--- config.mk ---
export PLATFORM = ihp-sg13g2
export DESIGN_NAME = clint_timer
export DESIGN_NICKNAME = d
export VERILOG_FILES = /design/src/rtl/clint_pkg.sv /design/src/rtl/clint_tick_gen.sv /design/src/rtl/clint_timer.sv
export SDC_FILE = /design/constraint.sdc
export NUM_CORES = 1
export LEC_CHECK = 0
export ABC_CLOCK_PERIOD_IN_PS = 4880
export BUFFER_PORTS_ARGS = -buffer_cell sg13g2_buf_2
export CAP_MARGIN = 20
export CORE_MARGIN = 20
export CORE_UTILIZATION = 60
export DETAILED_ROUTE_END_ITERATION = 16
export GPL_ROUTABILITY_DRIVEN = 0
export HOLD_SLACK_MARGIN = 0.08
export PLACE_DENSITY_LB_ADDON = 0.1
export SYNTH_ARGS = -nofsm -noshare
export SYNTH_HDL_FRONTEND = slang
export SYNTH_SLANG_ARGS = --single-unit
--- constraint.sdc ---
create_clock -name clk -period 4.88 [get_ports clk]
set_input_delay 0.244 -clock clk [delete_from_list [all_inputs] [get_ports clk]]
set_output_delay 0.244 -clock clk [all_outputs]
set_load 0.02 [all_outputs]
--- src/rtl/clint_pkg.sv ---
// Shared definitions for the core-local interruptor: register offsets,
// bus FSM state type and reset constants.
package clint_pkg;

  localparam logic [31:0] CLINT_MSIP        = 32'd0;
  localparam logic [31:0] CLINT_MTIMECMP_LO = 32'd1;
  localparam logic [31:0] CLINT_MTIMECMP_HI = 32'd2;
  localparam logic [31:0] CLINT_MTIME_LO    = 32'd3;
  localparam logic [31:0] CLINT_MTIME_HI    = 32'd4;
  localparam logic [31:0] CLINT_PRESCALE    = 32'd5;

  localparam logic [63:0] MTIMECMP_RST = 64'hFFFF_FFFF_FFFF_FFFF;

  // Bus handshake: a request transfers when i_req_valid && o_req_ready on a
  // rising clk edge; a response transfers when o_rsp_valid && i_rsp_ready.
  // o_rsp_rdata/o_rsp_err are stable while o_rsp_valid is high.
  typedef enum logic {
    IDLE = 1'b0,
    RESP = 1'b1
  } bus_state_t;

  function automatic logic is_mapped(input logic [31:0] off);
    return off <= CLINT_PRESCALE;
  endfunction

endpackage

--- src/rtl/clint_tick_gen.sv ---
// Prescaled tick source for mtime: a pulse every prescale+1 cycles, with a
// synchronous clear used when software rewrites the prescale value.
module clint_tick_gen
  import clint_pkg::*;
#(
  parameter int PRESCALE_WIDTH = 8
) (
  input  logic                      clk,
  input  logic                      arst,
  input  logic [PRESCALE_WIDTH-1:0] prescale,
  input  logic                      clear,
  output logic                      tick
);

  logic [PRESCALE_WIDTH-1:0] count;

  // The tick is combinational so mtime advances on the same edge the counter wraps.
  assign tick = (count == prescale);

  always_ff @(posedge clk or posedge arst) begin
    if (arst) begin
      count <= '0;
    end else if (clear || tick) begin
      count <= '0;
    end else begin
      count <= count + PRESCALE_WIDTH'(1);
    end
  end

endmodule

--- src/rtl/clint_timer.sv ---
// Machine-level CLINT: 64-bit mtime/mtimecmp, MSIP bit and interrupt request
// lines, accessed through a two-state valid/ready peripheral responder.
module clint_timer
  import clint_pkg::*;
#(
  parameter int DATA_WIDTH     = 32,
  parameter int ADDR_WIDTH     = 3,
  parameter int PRESCALE_WIDTH = 8
) (
  input  logic                  clk,
  input  logic                  arst,
  input  logic                  i_req_valid,
  output logic                  o_req_ready,
  input  logic                  i_req_write,
  input  logic [ADDR_WIDTH-1:0] i_req_addr,
  input  logic [DATA_WIDTH-1:0] i_req_wdata,
  output logic                  o_rsp_valid,
  input  logic                  i_rsp_ready,
  output logic [DATA_WIDTH-1:0] o_rsp_rdata,
  output logic                  o_rsp_err,
  output logic                  o_timer_int_call,
  output logic                  o_software_int_call
);

  bus_state_t                state;
  logic [63:0]               mtime;
  logic [63:0]               mtimecmp;
  logic                      msip;
  logic [PRESCALE_WIDTH-1:0] prescale;
  logic                      tick;
  logic                      accept;
  logic                      wr_en;
  logic [31:0]               off;
  logic [31:0]               wdata;
  logic [31:0]               rd_data;

  assign off    = 32'(i_req_addr);
  assign wdata  = 32'(i_req_wdata);
  assign accept = (state == IDLE) && i_req_valid;
  assign wr_en  = accept && i_req_write;

  clint_tick_gen #(
    .PRESCALE_WIDTH(PRESCALE_WIDTH)
  ) u_tick_gen (
    .clk      (clk),
    .arst     (arst),
    .prescale (prescale),
    .clear    (wr_en && (off == CLINT_PRESCALE)),
    .tick     (tick)
  );

  always_comb begin
    rd_data = '0;
    case (off)
      CLINT_MSIP:        rd_data = {31'd0, msip};
      CLINT_MTIMECMP_LO: rd_data = mtimecmp[31:0];
      CLINT_MTIMECMP_HI: rd_data = mtimecmp[63:32];
      CLINT_MTIME_LO:    rd_data = mtime[31:0];
      CLINT_MTIME_HI:    rd_data = mtime[63:32];
      CLINT_PRESCALE:    rd_data = 32'(prescale);
      default:           rd_data = '0;
    endcase
  end

  // A write to one half of mtime freezes the other half for that edge: no
  // tick and no carry, so software sees exactly what it wrote.
  always_ff @(posedge clk or posedge arst) begin
    if (arst) begin
      mtime <= '0;
    end else if (wr_en && (off == CLINT_MTIME_LO)) begin
      mtime[31:0] <= wdata;
    end else if (wr_en && (off == CLINT_MTIME_HI)) begin
      mtime[63:32] <= wdata;
    end else if (tick) begin
      mtime <= mtime + 64'd1;
    end
  end

  always_ff @(posedge clk or posedge arst) begin
    if (arst) begin
      mtimecmp <= MTIMECMP_RST;
      msip     <= 1'b0;
      prescale <= '0;
    end else if (wr_en) begin
      case (off)
        CLINT_MSIP:        msip            <= wdata[0];
        CLINT_MTIMECMP_LO: mtimecmp[31:0]  <= wdata;
        CLINT_MTIMECMP_HI: mtimecmp[63:32] <= wdata;
        CLINT_PRESCALE:    prescale        <= PRESCALE_WIDTH'(wdata);
        default:           ;
      endcase
    end
  end

  always_ff @(posedge clk or posedge arst) begin
    if (arst) begin
      o_timer_int_call <= 1'b0;
    end else begin
      o_timer_int_call <= (mtime >= mtimecmp);
    end
  end

  assign o_software_int_call = msip;

  always_ff @(posedge clk or posedge arst) begin
    if (arst) begin
      state       <= IDLE;
      o_req_ready <= 1'b1;
      o_rsp_valid <= 1'b0;
      o_rsp_rdata <= '0;
      o_rsp_err   <= 1'b0;
    end else begin
      case (state)
        IDLE: begin
          if (i_req_valid) begin
            state       <= RESP;
            o_req_ready <= 1'b0;
            o_rsp_valid <= 1'b1;
            o_rsp_rdata <= i_req_write ? '0 : DATA_WIDTH'(rd_data);
            o_rsp_err   <= !is_mapped(off);
          end
        end
        RESP: begin
          if (i_rsp_ready) begin
            state       <= IDLE;
            o_req_ready <= 1'b1;
            o_rsp_valid <= 1'b0;
            o_rsp_rdata <= '0;
            o_rsp_err   <= 1'b0;
          end
        end
        default: begin
          state       <= IDLE;
          o_req_ready <= 1'b1;
          o_rsp_valid <= 1'b0;
        end
      endcase
    end
  end

endmodule

--- ihp-sg13g2_excerpts/config.mk ---
# Excerpt of ihp-sg13g2/config.mk
# The design's config.mk overrides what is set with ?=.
export DONT_USE_CELLS += \
sg13g2_lgcp_1 \
sg13g2_sighold \
sg13g2_slgcp_1 \
sg13g2_dfrbp_2
export MIN_ROUTING_LAYER    ?= Metal2
export MAX_ROUTING_LAYER    ?= Metal5
--- ihp-sg13g2_excerpts/tech.lef ---
# Excerpt of ihp-sg13g2/lef/sg13g2_tech.lef
LAYER Metal2
  TYPE ROUTING ;
  DIRECTION VERTICAL ;
  PITCH 0.48 ;
  WIDTH 0.20 ;
END Metal2
LAYER Metal3
  TYPE ROUTING ;
  DIRECTION HORIZONTAL ;
  PITCH 0.42 ;
  WIDTH 0.20 ;
END Metal3
LAYER Metal4
  TYPE ROUTING ;
  DIRECTION VERTICAL ;
  PITCH 0.48 ;
  WIDTH 0.20 ;
END Metal4
LAYER Metal5
  TYPE ROUTING ;
  DIRECTION HORIZONTAL ;
  PITCH 0.42 ;
  WIDTH 0.20 ;
END Metal5
# Excerpt of ihp-sg13g2/lef/sg13g2_stdcell.lef
SITE CoreSite
  CLASS CORE ;
  SIZE 0.48 BY 3.78 ;
END CoreSite
--- ihp-sg13g2_excerpts/setRC.tcl ---
# Excerpt of ihp-sg13g2/setRC.tcl
# Resistance in kohm and capacitance in pF, per um of wire. Final timing uses extracted values instead.
set_layer_rc -layer Metal2 -resistance 2.53519E-03 -capacitance 1.69121E-04
set_layer_rc -layer Metal3 -resistance 1.54329E-03 -capacitance 1.82832E-04
set_layer_rc -layer Metal4 -resistance 6.31424E-04 -capacitance 1.66454E-04
set_layer_rc -layer Metal5 -resistance 6.84051E-04 -capacitance 8.57431E-05
set_wire_rc -signal -resistance 2.07259E-03 -capacitance 1.73072E-04
set_wire_rc -clock -resistance 2.48603E-03 -capacitance 1.44812E-04
--- ihp-sg13g2_excerpts/cells.lib ---
/* Excerpt of the cell library that the flow read, with its values unchanged. It holds, for a
   selection of cell families, the type with the most total area after synthesis. It also covers
   part of the worst setup path after synthesis. Some of that path's arcs have their delay table,
   with only the index points near the path's slews and loads. The other tables are samples, cut to
   their first index points. Other cells, attributes and tables are omitted. */
/* ihp-sg13g2/lib/sg13g2_stdcell_typ_1p20V_25C.lib */
library (sg13g2_stdcell_typ_1p20V_25C) {
  delay_model : table_lookup;
  capacitive_load_unit (1,pf);
  leakage_power_unit : "1pW";
  time_unit : "1ns";
  voltage_unit : "1V";
  nom_temperature : 25;
  nom_voltage : 1.2;
  operating_conditions (sg13g2_stdcell_typ_1p20V_25C) {
    process : 1;
    temperature : 25;
    voltage : 1.2;
  }
  power_lut_template (POWER_7x7ds1) {
    variable_1 : input_transition_time;
    variable_2 : total_output_net_capacitance;
  }
  lu_table_template (TIMING_DELAY_7x7ds1) {
    variable_1 : input_net_transition;
    variable_2 : total_output_net_capacitance;
  }
  power_lut_template (passive_POWER_7x1ds1) {
    variable_1 : input_transition_time;
  }
  cell (sg13g2_a21oi_1) {
    area : 9.072;
    cell_leakage_power : 114.477;
    pin (Y) {
      direction : "output";
      function : "!((A1*A2)+B1)";
    }
    pin (A1) {
      direction : "input";
      capacitance : 0.00301392;
    }
    pin (A2) {
      direction : "input";
      capacitance : 0.00304949;
    }
    pin (B1) {
      direction : "input";
      capacitance : 0.00287829;
    }
  }
  cell (sg13g2_and4_1) {
    area : 14.5152;
    pin (X) {
      direction : "output";
      function : "(A*B*C*D)";
      timing () {
        related_pin : "C";
        timing_sense : positive_unate;
        timing_type : combinational;
        cell_rise (TIMING_DELAY_7x7ds1) {
          index_1 ("0.0966, 0.174");
          index_2 ("0.001, 0.0234, 0.039");
          values ( \
            "0.163985, 0.247489, 0.292928", \
            "0.185561, 0.270213, 0.315775" \
          );
        }
      }
    }
    pin (A) {
      direction : "input";
      capacitance : 0.00236977;
    }
    pin (B) {
      direction : "input";
      capacitance : 0.00249579;
    }
    pin (C) {
      direction : "input";
      capacitance : 0.00249119;
    }
    pin (D) {
      direction : "input";
      capacitance : 0.00249915;
    }
  }
  cell (sg13g2_buf_4) {
    area : 14.5152;
    pin (X) {
      direction : "output";
      function : "A";
      timing () {
        related_pin : "A";
        timing_sense : positive_unate;
        timing_type : combinational;
        cell_fall (TIMING_DELAY_7x7ds1) {
          index_1 ("0.0186, 0.0966, 0.174");
          index_2 ("0.001, 0.0936, 0.156");
          values ( \
            "0.0624446, 0.126646, 0.162059", \
            "0.0998451, 0.165055, 0.200625", \
            "0.124525, 0.191821, 0.227359" \
          );
        }
      }
    }
    pin (A) {
      direction : "input";
      capacitance : 0.00370215;
    }
  }
  cell (sg13g2_buf_8) {
    area : 23.5872;
    pin (X) {
      direction : "output";
      function : "A";
      timing () {
        related_pin : "A";
        timing_sense : positive_unate;
        timing_type : combinational;
        cell_rise (TIMING_DELAY_7x7ds1) {
          index_1 ("0.0186, 0.0966");
          index_2 ("0.001, 0.1872");
          values ( \
            "0.0558704, 0.128711", \
            "0.0936785, 0.167695" \
          );
        }
      }
    }
    pin (A) {
      direction : "input";
      capacitance : 0.00856578;
    }
  }
  cell (sg13g2_dfrbpq_1) {
    area : 48.9888;
    cell_leakage_power : 510.516;
    pin (Q) {
      direction : "output";
      function : "IQ";
      timing () {
        related_pin : "CLK";
        timing_sense : non_unate;
        timing_type : rising_edge;
        cell_rise (TIMING_DELAY_7x7ds1) {
          index_1 ("0.0186, 0.0966");
          index_2 ("0.001, 0.0234");
          values ( \
            "0.156312, 0.221556", \
            "0.193883, 0.259702" \
          );
        }
      }
    }
    pin (CLK) {
      direction : "input";
      capacitance : 0.00276968;
      internal_power () {
        rise_power (passive_POWER_7x1ds1) {
          index_1 ("0.0186, 0.0966");
          values ( \
            "0.0110468, 0.0106605" \
          );
        }
      }
    }
    pin (D) {
      direction : "input";
      capacitance : 0.00141962;
    }
    pin (RESET_B) {
      direction : "input";
      capacitance : 0.00508666;
    }
    ff (IQ,IQN) {
      clear : "RESET_B'";
      clocked_on : "CLK";
      next_state : "D";
    }
  }
  cell (sg13g2_nand2_1) {
    area : 7.2576;
    cell_leakage_power : 81.2456;
    pin (Y) {
      direction : "output";
      function : "!(A*B)";
    }
    pin (A) {
      direction : "input";
      capacitance : 0.00288593;
    }
    pin (B) {
      direction : "input";
      capacitance : 0.00297812;
    }
  }
  cell (sg13g2_nand4_1) {
    area : 10.8864;
    pin (Y) {
      direction : "output";
      function : "!(A*B*C*D)";
      timing () {
        related_pin : "D";
        timing_sense : negative_unate;
        timing_type : combinational;
        cell_fall (TIMING_DELAY_7x7ds1) {
          index_1 ("0.174, 0.3294");
          index_2 ("0.001, 0.0234");
          values ( \
            "0.1265, 0.313436", \
            "0.15249, 0.354015" \
          );
        }
      }
    }
    pin (A) {
      direction : "input";
      capacitance : 0.00287103;
    }
    pin (B) {
      direction : "input";
      capacitance : 0.00301034;
    }
    pin (C) {
      direction : "input";
      capacitance : 0.00302907;
    }
    pin (D) {
      direction : "input";
      capacitance : 0.00299934;
    }
  }
  cell (sg13g2_nor4_2) {
    area : 21.7728;
    pin (Y) {
      direction : "output";
      function : "!(A+B+C+D)";
      timing () {
        related_pin : "B";
        timing_sense : negative_unate;
        timing_type : combinational;
        cell_rise (TIMING_DELAY_7x7ds1) {
          index_1 ("0.0186, 0.0966, 0.174, 0.3294");
          index_2 ("0.001, 0.0468");
          values ( \
            "0.106402, 0.381209", \
            "0.131772, 0.407908", \
            "0.148284, 0.429142", \
            "0.171035, 0.469407" \
          );
        }
      }
    }
    pin (A) {
      direction : "input";
      capacitance : 0.00575888;
    }
    pin (B) {
      direction : "input";
      capacitance : 0.00571716;
    }
    pin (C) {
      direction : "input";
      capacitance : 0.00567206;
    }
    pin (D) {
      direction : "input";
      capacitance : 0.00553397;
    }
  }
  cell (sg13g2_o21ai_1) {
    area : 9.072;
    cell_leakage_power : 126.64;
    pin (Y) {
      direction : "output";
      function : "!((A1+A2)*B1)";
      internal_power () {
        related_pin : "B1";
        rise_power (POWER_7x7ds1) {
          index_1 ("0.0186, 0.0966");
          index_2 ("0.001, 0.0234, 0.039");
          values ( \
            "0.00172614, 0.00224959, 0.00224182", \
            "0.00156982, 0.00200902, 0.00204874" \
          );
        }
      }
    }
    pin (A1) {
      direction : "input";
      capacitance : 0.00337155;
    }
    pin (A2) {
      direction : "input";
      capacitance : 0.0033406;
    }
    pin (B1) {
      direction : "input";
      capacitance : 0.00320963;
    }
  }
  cell (sg13g2_or3_1) {
    area : 12.7008;
    pin (X) {
      direction : "output";
      function : "(A+B+C)";
      timing () {
        related_pin : "C";
        timing_sense : positive_unate;
        timing_type : combinational;
        cell_fall (TIMING_DELAY_7x7ds1) {
          index_1 ("0.0966, 0.174");
          index_2 ("0.001, 0.0234");
          values ( \
            "0.141305, 0.216676", \
            "0.164365, 0.241043" \
          );
        }
      }
    }
    pin (A) {
      direction : "input";
      capacitance : 0.00259423;
    }
    pin (B) {
      direction : "input";
      capacitance : 0.00252763;
    }
    pin (C) {
      direction : "input";
      capacitance : 0.00240308;
    }
  }
}
# The excerpt's cells in the synthesized netlist
# synth_cells_by_type
cell,count,area_um2
dfrbpq_1,182,8916.0
o21ai_1,261,2367.8
nand2_1,177,1284.6
a21oi_1,90,816.5
nand4_1,28,304.8
buf_4,7,101.6
and4_1,6,87.1
nor4_2,4,87.1
buf_8,3,70.8
or3_1,2,25.4
types not in the excerpt (23),631,5958.2
total,1391,20019.8

# Cell delays on the worst setup path before layout
# Ideal clock, no wire load.
# synth_path_start
kind,register -> register
launch_clk_at_ns,0.0000
# synth_arcs
cell,pins,edge_in_out,input_transition_ns,fanout,load_cap_pF,cell_delay_ns,out_arrival_ns
dfrbpq_1,CLK -> Q,rise -> rise,0.0000,1,0.0173,0.1948,0.1948
buf_16,A -> X,rise -> rise,0.0798,9,0.0265,0.0906,0.2855
nand4_1,A -> Y,rise -> fall,0.0234,3,0.0146,0.1680,0.4535
nor4_2,B -> Y,fall -> rise,0.1934,1,0.0025,0.1606,0.6141
and4_1,C -> X,rise -> rise,0.0974,1,0.0087,0.1929,0.8070
buf_8,A -> X,rise -> rise,0.0610,9,0.0279,0.0870,0.8940
nand4_1,B -> Y,rise -> fall,0.0292,1,0.0036,0.0951,0.9891
buf_4,A -> X,fall -> fall,0.0892,6,0.0230,0.1118,1.1009
nor4_2,B -> Y,fall -> rise,0.0345,7,0.0222,0.2391,1.3400
nand4_1,D -> Y,rise -> fall,0.2555,2,0.0052,0.1762,1.5162
or3_1,C -> X,fall -> fall,0.1083,1,0.0028,0.1510,1.6672
nand3_1,A -> Y,fall -> rise,0.0347,1,0.0014,0.0318,1.6990
# synth_capture
arrival_time_ns,1.6990
t_required_ns,4.7604
path_slack_ns,3.0615

==> flow_summary_export.csv <==
group,metric,value,unit
critical_path,startpoint_type,"flip-flop",
cts,postCtsSetupRepairBufs,0,
timing,clock.fmax,412.4,MHz
synth,yosysWarnings,1,
placement,placement.cell_area,20440,um^2
cts,clock-root-buffer,"buf_8",
grt,grt_start_max_net_pins,17,
critical_path,crit_required,5120,ps
cts,htree_levels,5,
detailed_routing,post_route_drc_violation_count,0,
critical_path,reg2reg_slack,2460,ps
cts,clkTransAtPathRegs,30,ps
synth,synth.net_count,1431,
floorplanning,boundaryPins,77,
placement,port_buffers,76,
timing,max_slew.worst_pin.slew,534.3,ps
timing,min_period,2425,ps
pwr,vdd.ir_drop.worst,3983,uV
cells_and_area,area.growth.synth_to_final,12.66,%
worst_hold_path,holdPathStages,4,
timing,tns,0,ps
worst_hold_path,hp-start,"i_req_write",
critical_path,worst_r2r_path_depth,8,
cells_and_area,layout.filler_cells,1599,
synth,synth.yosys.seq_area_share,44.54,%
cells_and_area,ratio_of_cells_with_drive_above_1_in_the_final_layout,8.457,%
floorplanning,tapcell.inserted,0,
timing,clock-skew-final,6.579,ps
critical_path,worst-setup-path-type,"reg2reg",
outcome,run_status,"complete, but fails checks",
detailed_routing,dr.first_iter.drc_count,700,
timing,fanout_violations,1,
grt,grt_pass1_vias,10190,
cts,tritoncts_num_sinks,182,
detailed_routing,ant_nets,0,
floorplanning,die-width,222.7,um
cells_and_area,top_library_cells_by_usage_in_the_layout_fill_and_taps_aside,"o21ai_1 (261), dfrbpq_1 (182), nand2_1 (177), buf_1 (136), a21oi_1 (90)",
pwr,fin_total_pwr,4966,uW
cts,clockBufferDepth,3,
floorplanning,core_area,32410,um^2
floorplanning,placement_rows,47,
timing,drv_slew,0,
critical_path,critical_path.max_fanout,7,
cells_and_area,final_common_cell,"o21ai_1",
floorplanning,fp.dieArea,49580,um^2
job,timing.max_cap.violations,0,
cts,clk-insertion-delay-late,380,ps
timing,timing.final.setup_violations,0,
placement,post-dp-hpwl,34.40,mm
pwr,p_leak,0.7489,uW
cells_and_area,stdcell_area,22560,um^2
worst_hold_path,worst_hold_path_type,"in2reg",
timing,maxSlewHeadroom,78.69,%
synth,ys_ff_latch,182,
synth,syn-mean-instance-area,14.39,um^2
synth,postSynthCellCount,1391,
detailed_routing,route.detailed.wl_per_inst,29.11,um
critical_path,cp_capture_type,"flip-flop",
grt,grt_pass1_wl,69.67,mm
detailed_routing,routed-wl-metal4,2.437,mm
detailed_routing,viasPerCell,6.860,
critical_path,crit_path_start,"mtime[2]$_DFFE_PP0P_",
pwr,power_per_cell_area,220.2,nW/um^2
outcome,failed_checks,"fanout limit",
detailed_routing,metal2_length,22.01,mm
critical_path,cp_data_arrival_time,2670,ps
timing,finalHoldViolations,0,
floorplanning,die-height,222.7,um
worst_hold_path,timing.hold.worst_endpoint,"o_software_int_call$_DFFE_PP0P_",
timing,grt_setup_unrepaired,"false",
cells_and_area,insertedDiodeCount,0,
grt,grtUsageTotal,12.11,%
grt,grt_overflow,0,
synth,syn_area,20020,um^2
timing,timing.final.crit_share,49.69,%
detailed_routing,detail_route.first_pass.iterations,5,
detailed_routing,vias,10630,
cts,cts-buffers-inserted,49,
cts,tritoncts,"done",
critical_path,r2r_end,"mtime[62]$_DFFE_PP0P_",
detailed_routing,metal3_length,20.62,mm
grt,grt_antenna_before_repair,0,
synth,netlist-cell-type-count,33,
floorplanning,start_util,61.79,%
detailed_routing,routed_wl,45.08,mm
critical_path,rr_startpoint,"mtime[2]$_DFFE_PP0P_",
cells_and_area,nNetsFinal,1581,
## synth_stat cells
cell type | number | area share [%]
buf_4 | 7 | 0.51
nor2_1 | 86 | 3.1
or3_1 | 2 | 0.13
dfrbpq_1 | 182 | 45
nand2b_1 | 44 | 2.0
buf_16 | 1 | 0.23
and4_1 | 6 | 0.44
nor3_1 | 20 | 0.91
o21ai_1 | 261 | 12
a21o_1 | 15 | 0.95
buf_1 | 108 | 3.9
nor2b_1 | 9 | 0.41
xnor2_1 | 28 | 2.0
inv_1 | 64 | 1.7
nor2_2 | 1 | 0.054
or2_1 | 14 | 0.63
nand4_1 | 28 | 1.5
nor4_2 | 4 | 0.44
buf_2 | 28 | 1.3
or4_1 | 4 | 0.29
a221oi_1 | 38 | 2.8
nand3_1 | 39 | 1.8
and3_1 | 6 | 0.38
and2_1 | 28 | 1.3
nor3_2 | 1 | 0.082
nor4_1 | 10 | 0.54
a21oi_1 | 90 | 4.1
nand3b_1 | 4 | 0.25
xor2_1 | 19 | 1.4
mux2_1 | 9 | 0.82
nand2_1 | 177 | 6.4
a22oi_1 | 55 | 3.0
buf_8 | 3 | 0.35
## worst max-delay path, cell delays in order (launching register included)
cell      delay (ps)
dfrbpq_1         250
nand4_1          340
nor4_2           190
and4_1           200
nand4_1          410
nor4_2           480
nand3_1          210
and2_1           120
nor4_2           100
## final cells by class
cell class | count | area [um^2] | area share [%]
flip-flops and latches | 182 | 8916 | 39.53
inverters | 64 | 348.4 | 1.544
clock inverters | 10 | 54.43 | 0.2413
multi-input cells | 998 | 9502 | 42.13
repair buffers | 246 | 2232 | 9.894
clock buffers | 49 | 1504 | 6.668
## how the worst max path moves through the flow
stage                       endpoint  slack [ps]  cells past startpoint
2_1_floorplan   mtime[0]$_DFFE_PP0P_        1340                      1
3_3_place_gp   mtime[62]$_DFFE_PP0P_        2680                      8
3_5_place_dp   mtime[62]$_DFFE_PP0P_        2540                      8
4_1_cts        mtime[62]$_DFFE_PP0P_        2510                      8
5_1_grt        mtime[63]$_DFFE_PP0P_        2320                      8
6_report       mtime[62]$_DFFE_PP0P_        2460                      8
## logic make-up after synthesis
logic type      after synthesis  share of synthesized area, %
simple gates                483                         20.64
compound gates              459                         22.59
buf+inv                     211                         8.012
flops                       182                         44.54
xor+xnor                     47                         3.408
mux                           9                        0.8157
## flip-flops by register name, indices dropped and copies added, names as in the netlist
name                 cells
mtime                   64
mtimecmp                64
o_req_ready              1
o_rsp_err                1
o_rsp_rdata             32
o_rsp_valid              1
o_software_int_call      1
o_timer_int_call         1
prescale                 8
state                    1
u_tick_gen.count         8
## power by group
part	switching, uW	total [uW]	internal, uW
clock network	487	1470	979
registers	246	2660	2410
logic	497	839	342
## per-stage QoR
| stage | setup slack [ps] | util [%] | std cells | hold WS, ps |
|---|---|---|---|---|
| finish | 2455 | 69.61 | 1549 | 200.1 |
| detailed placement | 2538 | 63.09 | 1456 | 274.9 |
| global route | 2319 | 69.61 | 1549 | 180.7 |
| floorplan | 1338 | - | 1391 | 274.1 |
| CTS | 2514 | 69.61 | 1549 | 172.9 |
| global placement | 2676 | 63.09 | 1456 | 272.1 |
## metal layers
layer / track usage [%] / part of all wire (%) / vias to the layer above
Metal5: 0 / 0.035 / -
Metal4: 0.2951 / 5.4 / 4
Metal3: 19.75 / 46 / 412
Metal2: 29.41 / 49 / 4949
Metal1: - / - / 5261
## timing repair
item                       in CTS  in global routing
hold endpoints to repair       67                  0
hold buffers                   34                  0
gates resized for setup         0                  0
setup endpoints to repair       0                  0
Power figures use the tool's default switching activity.
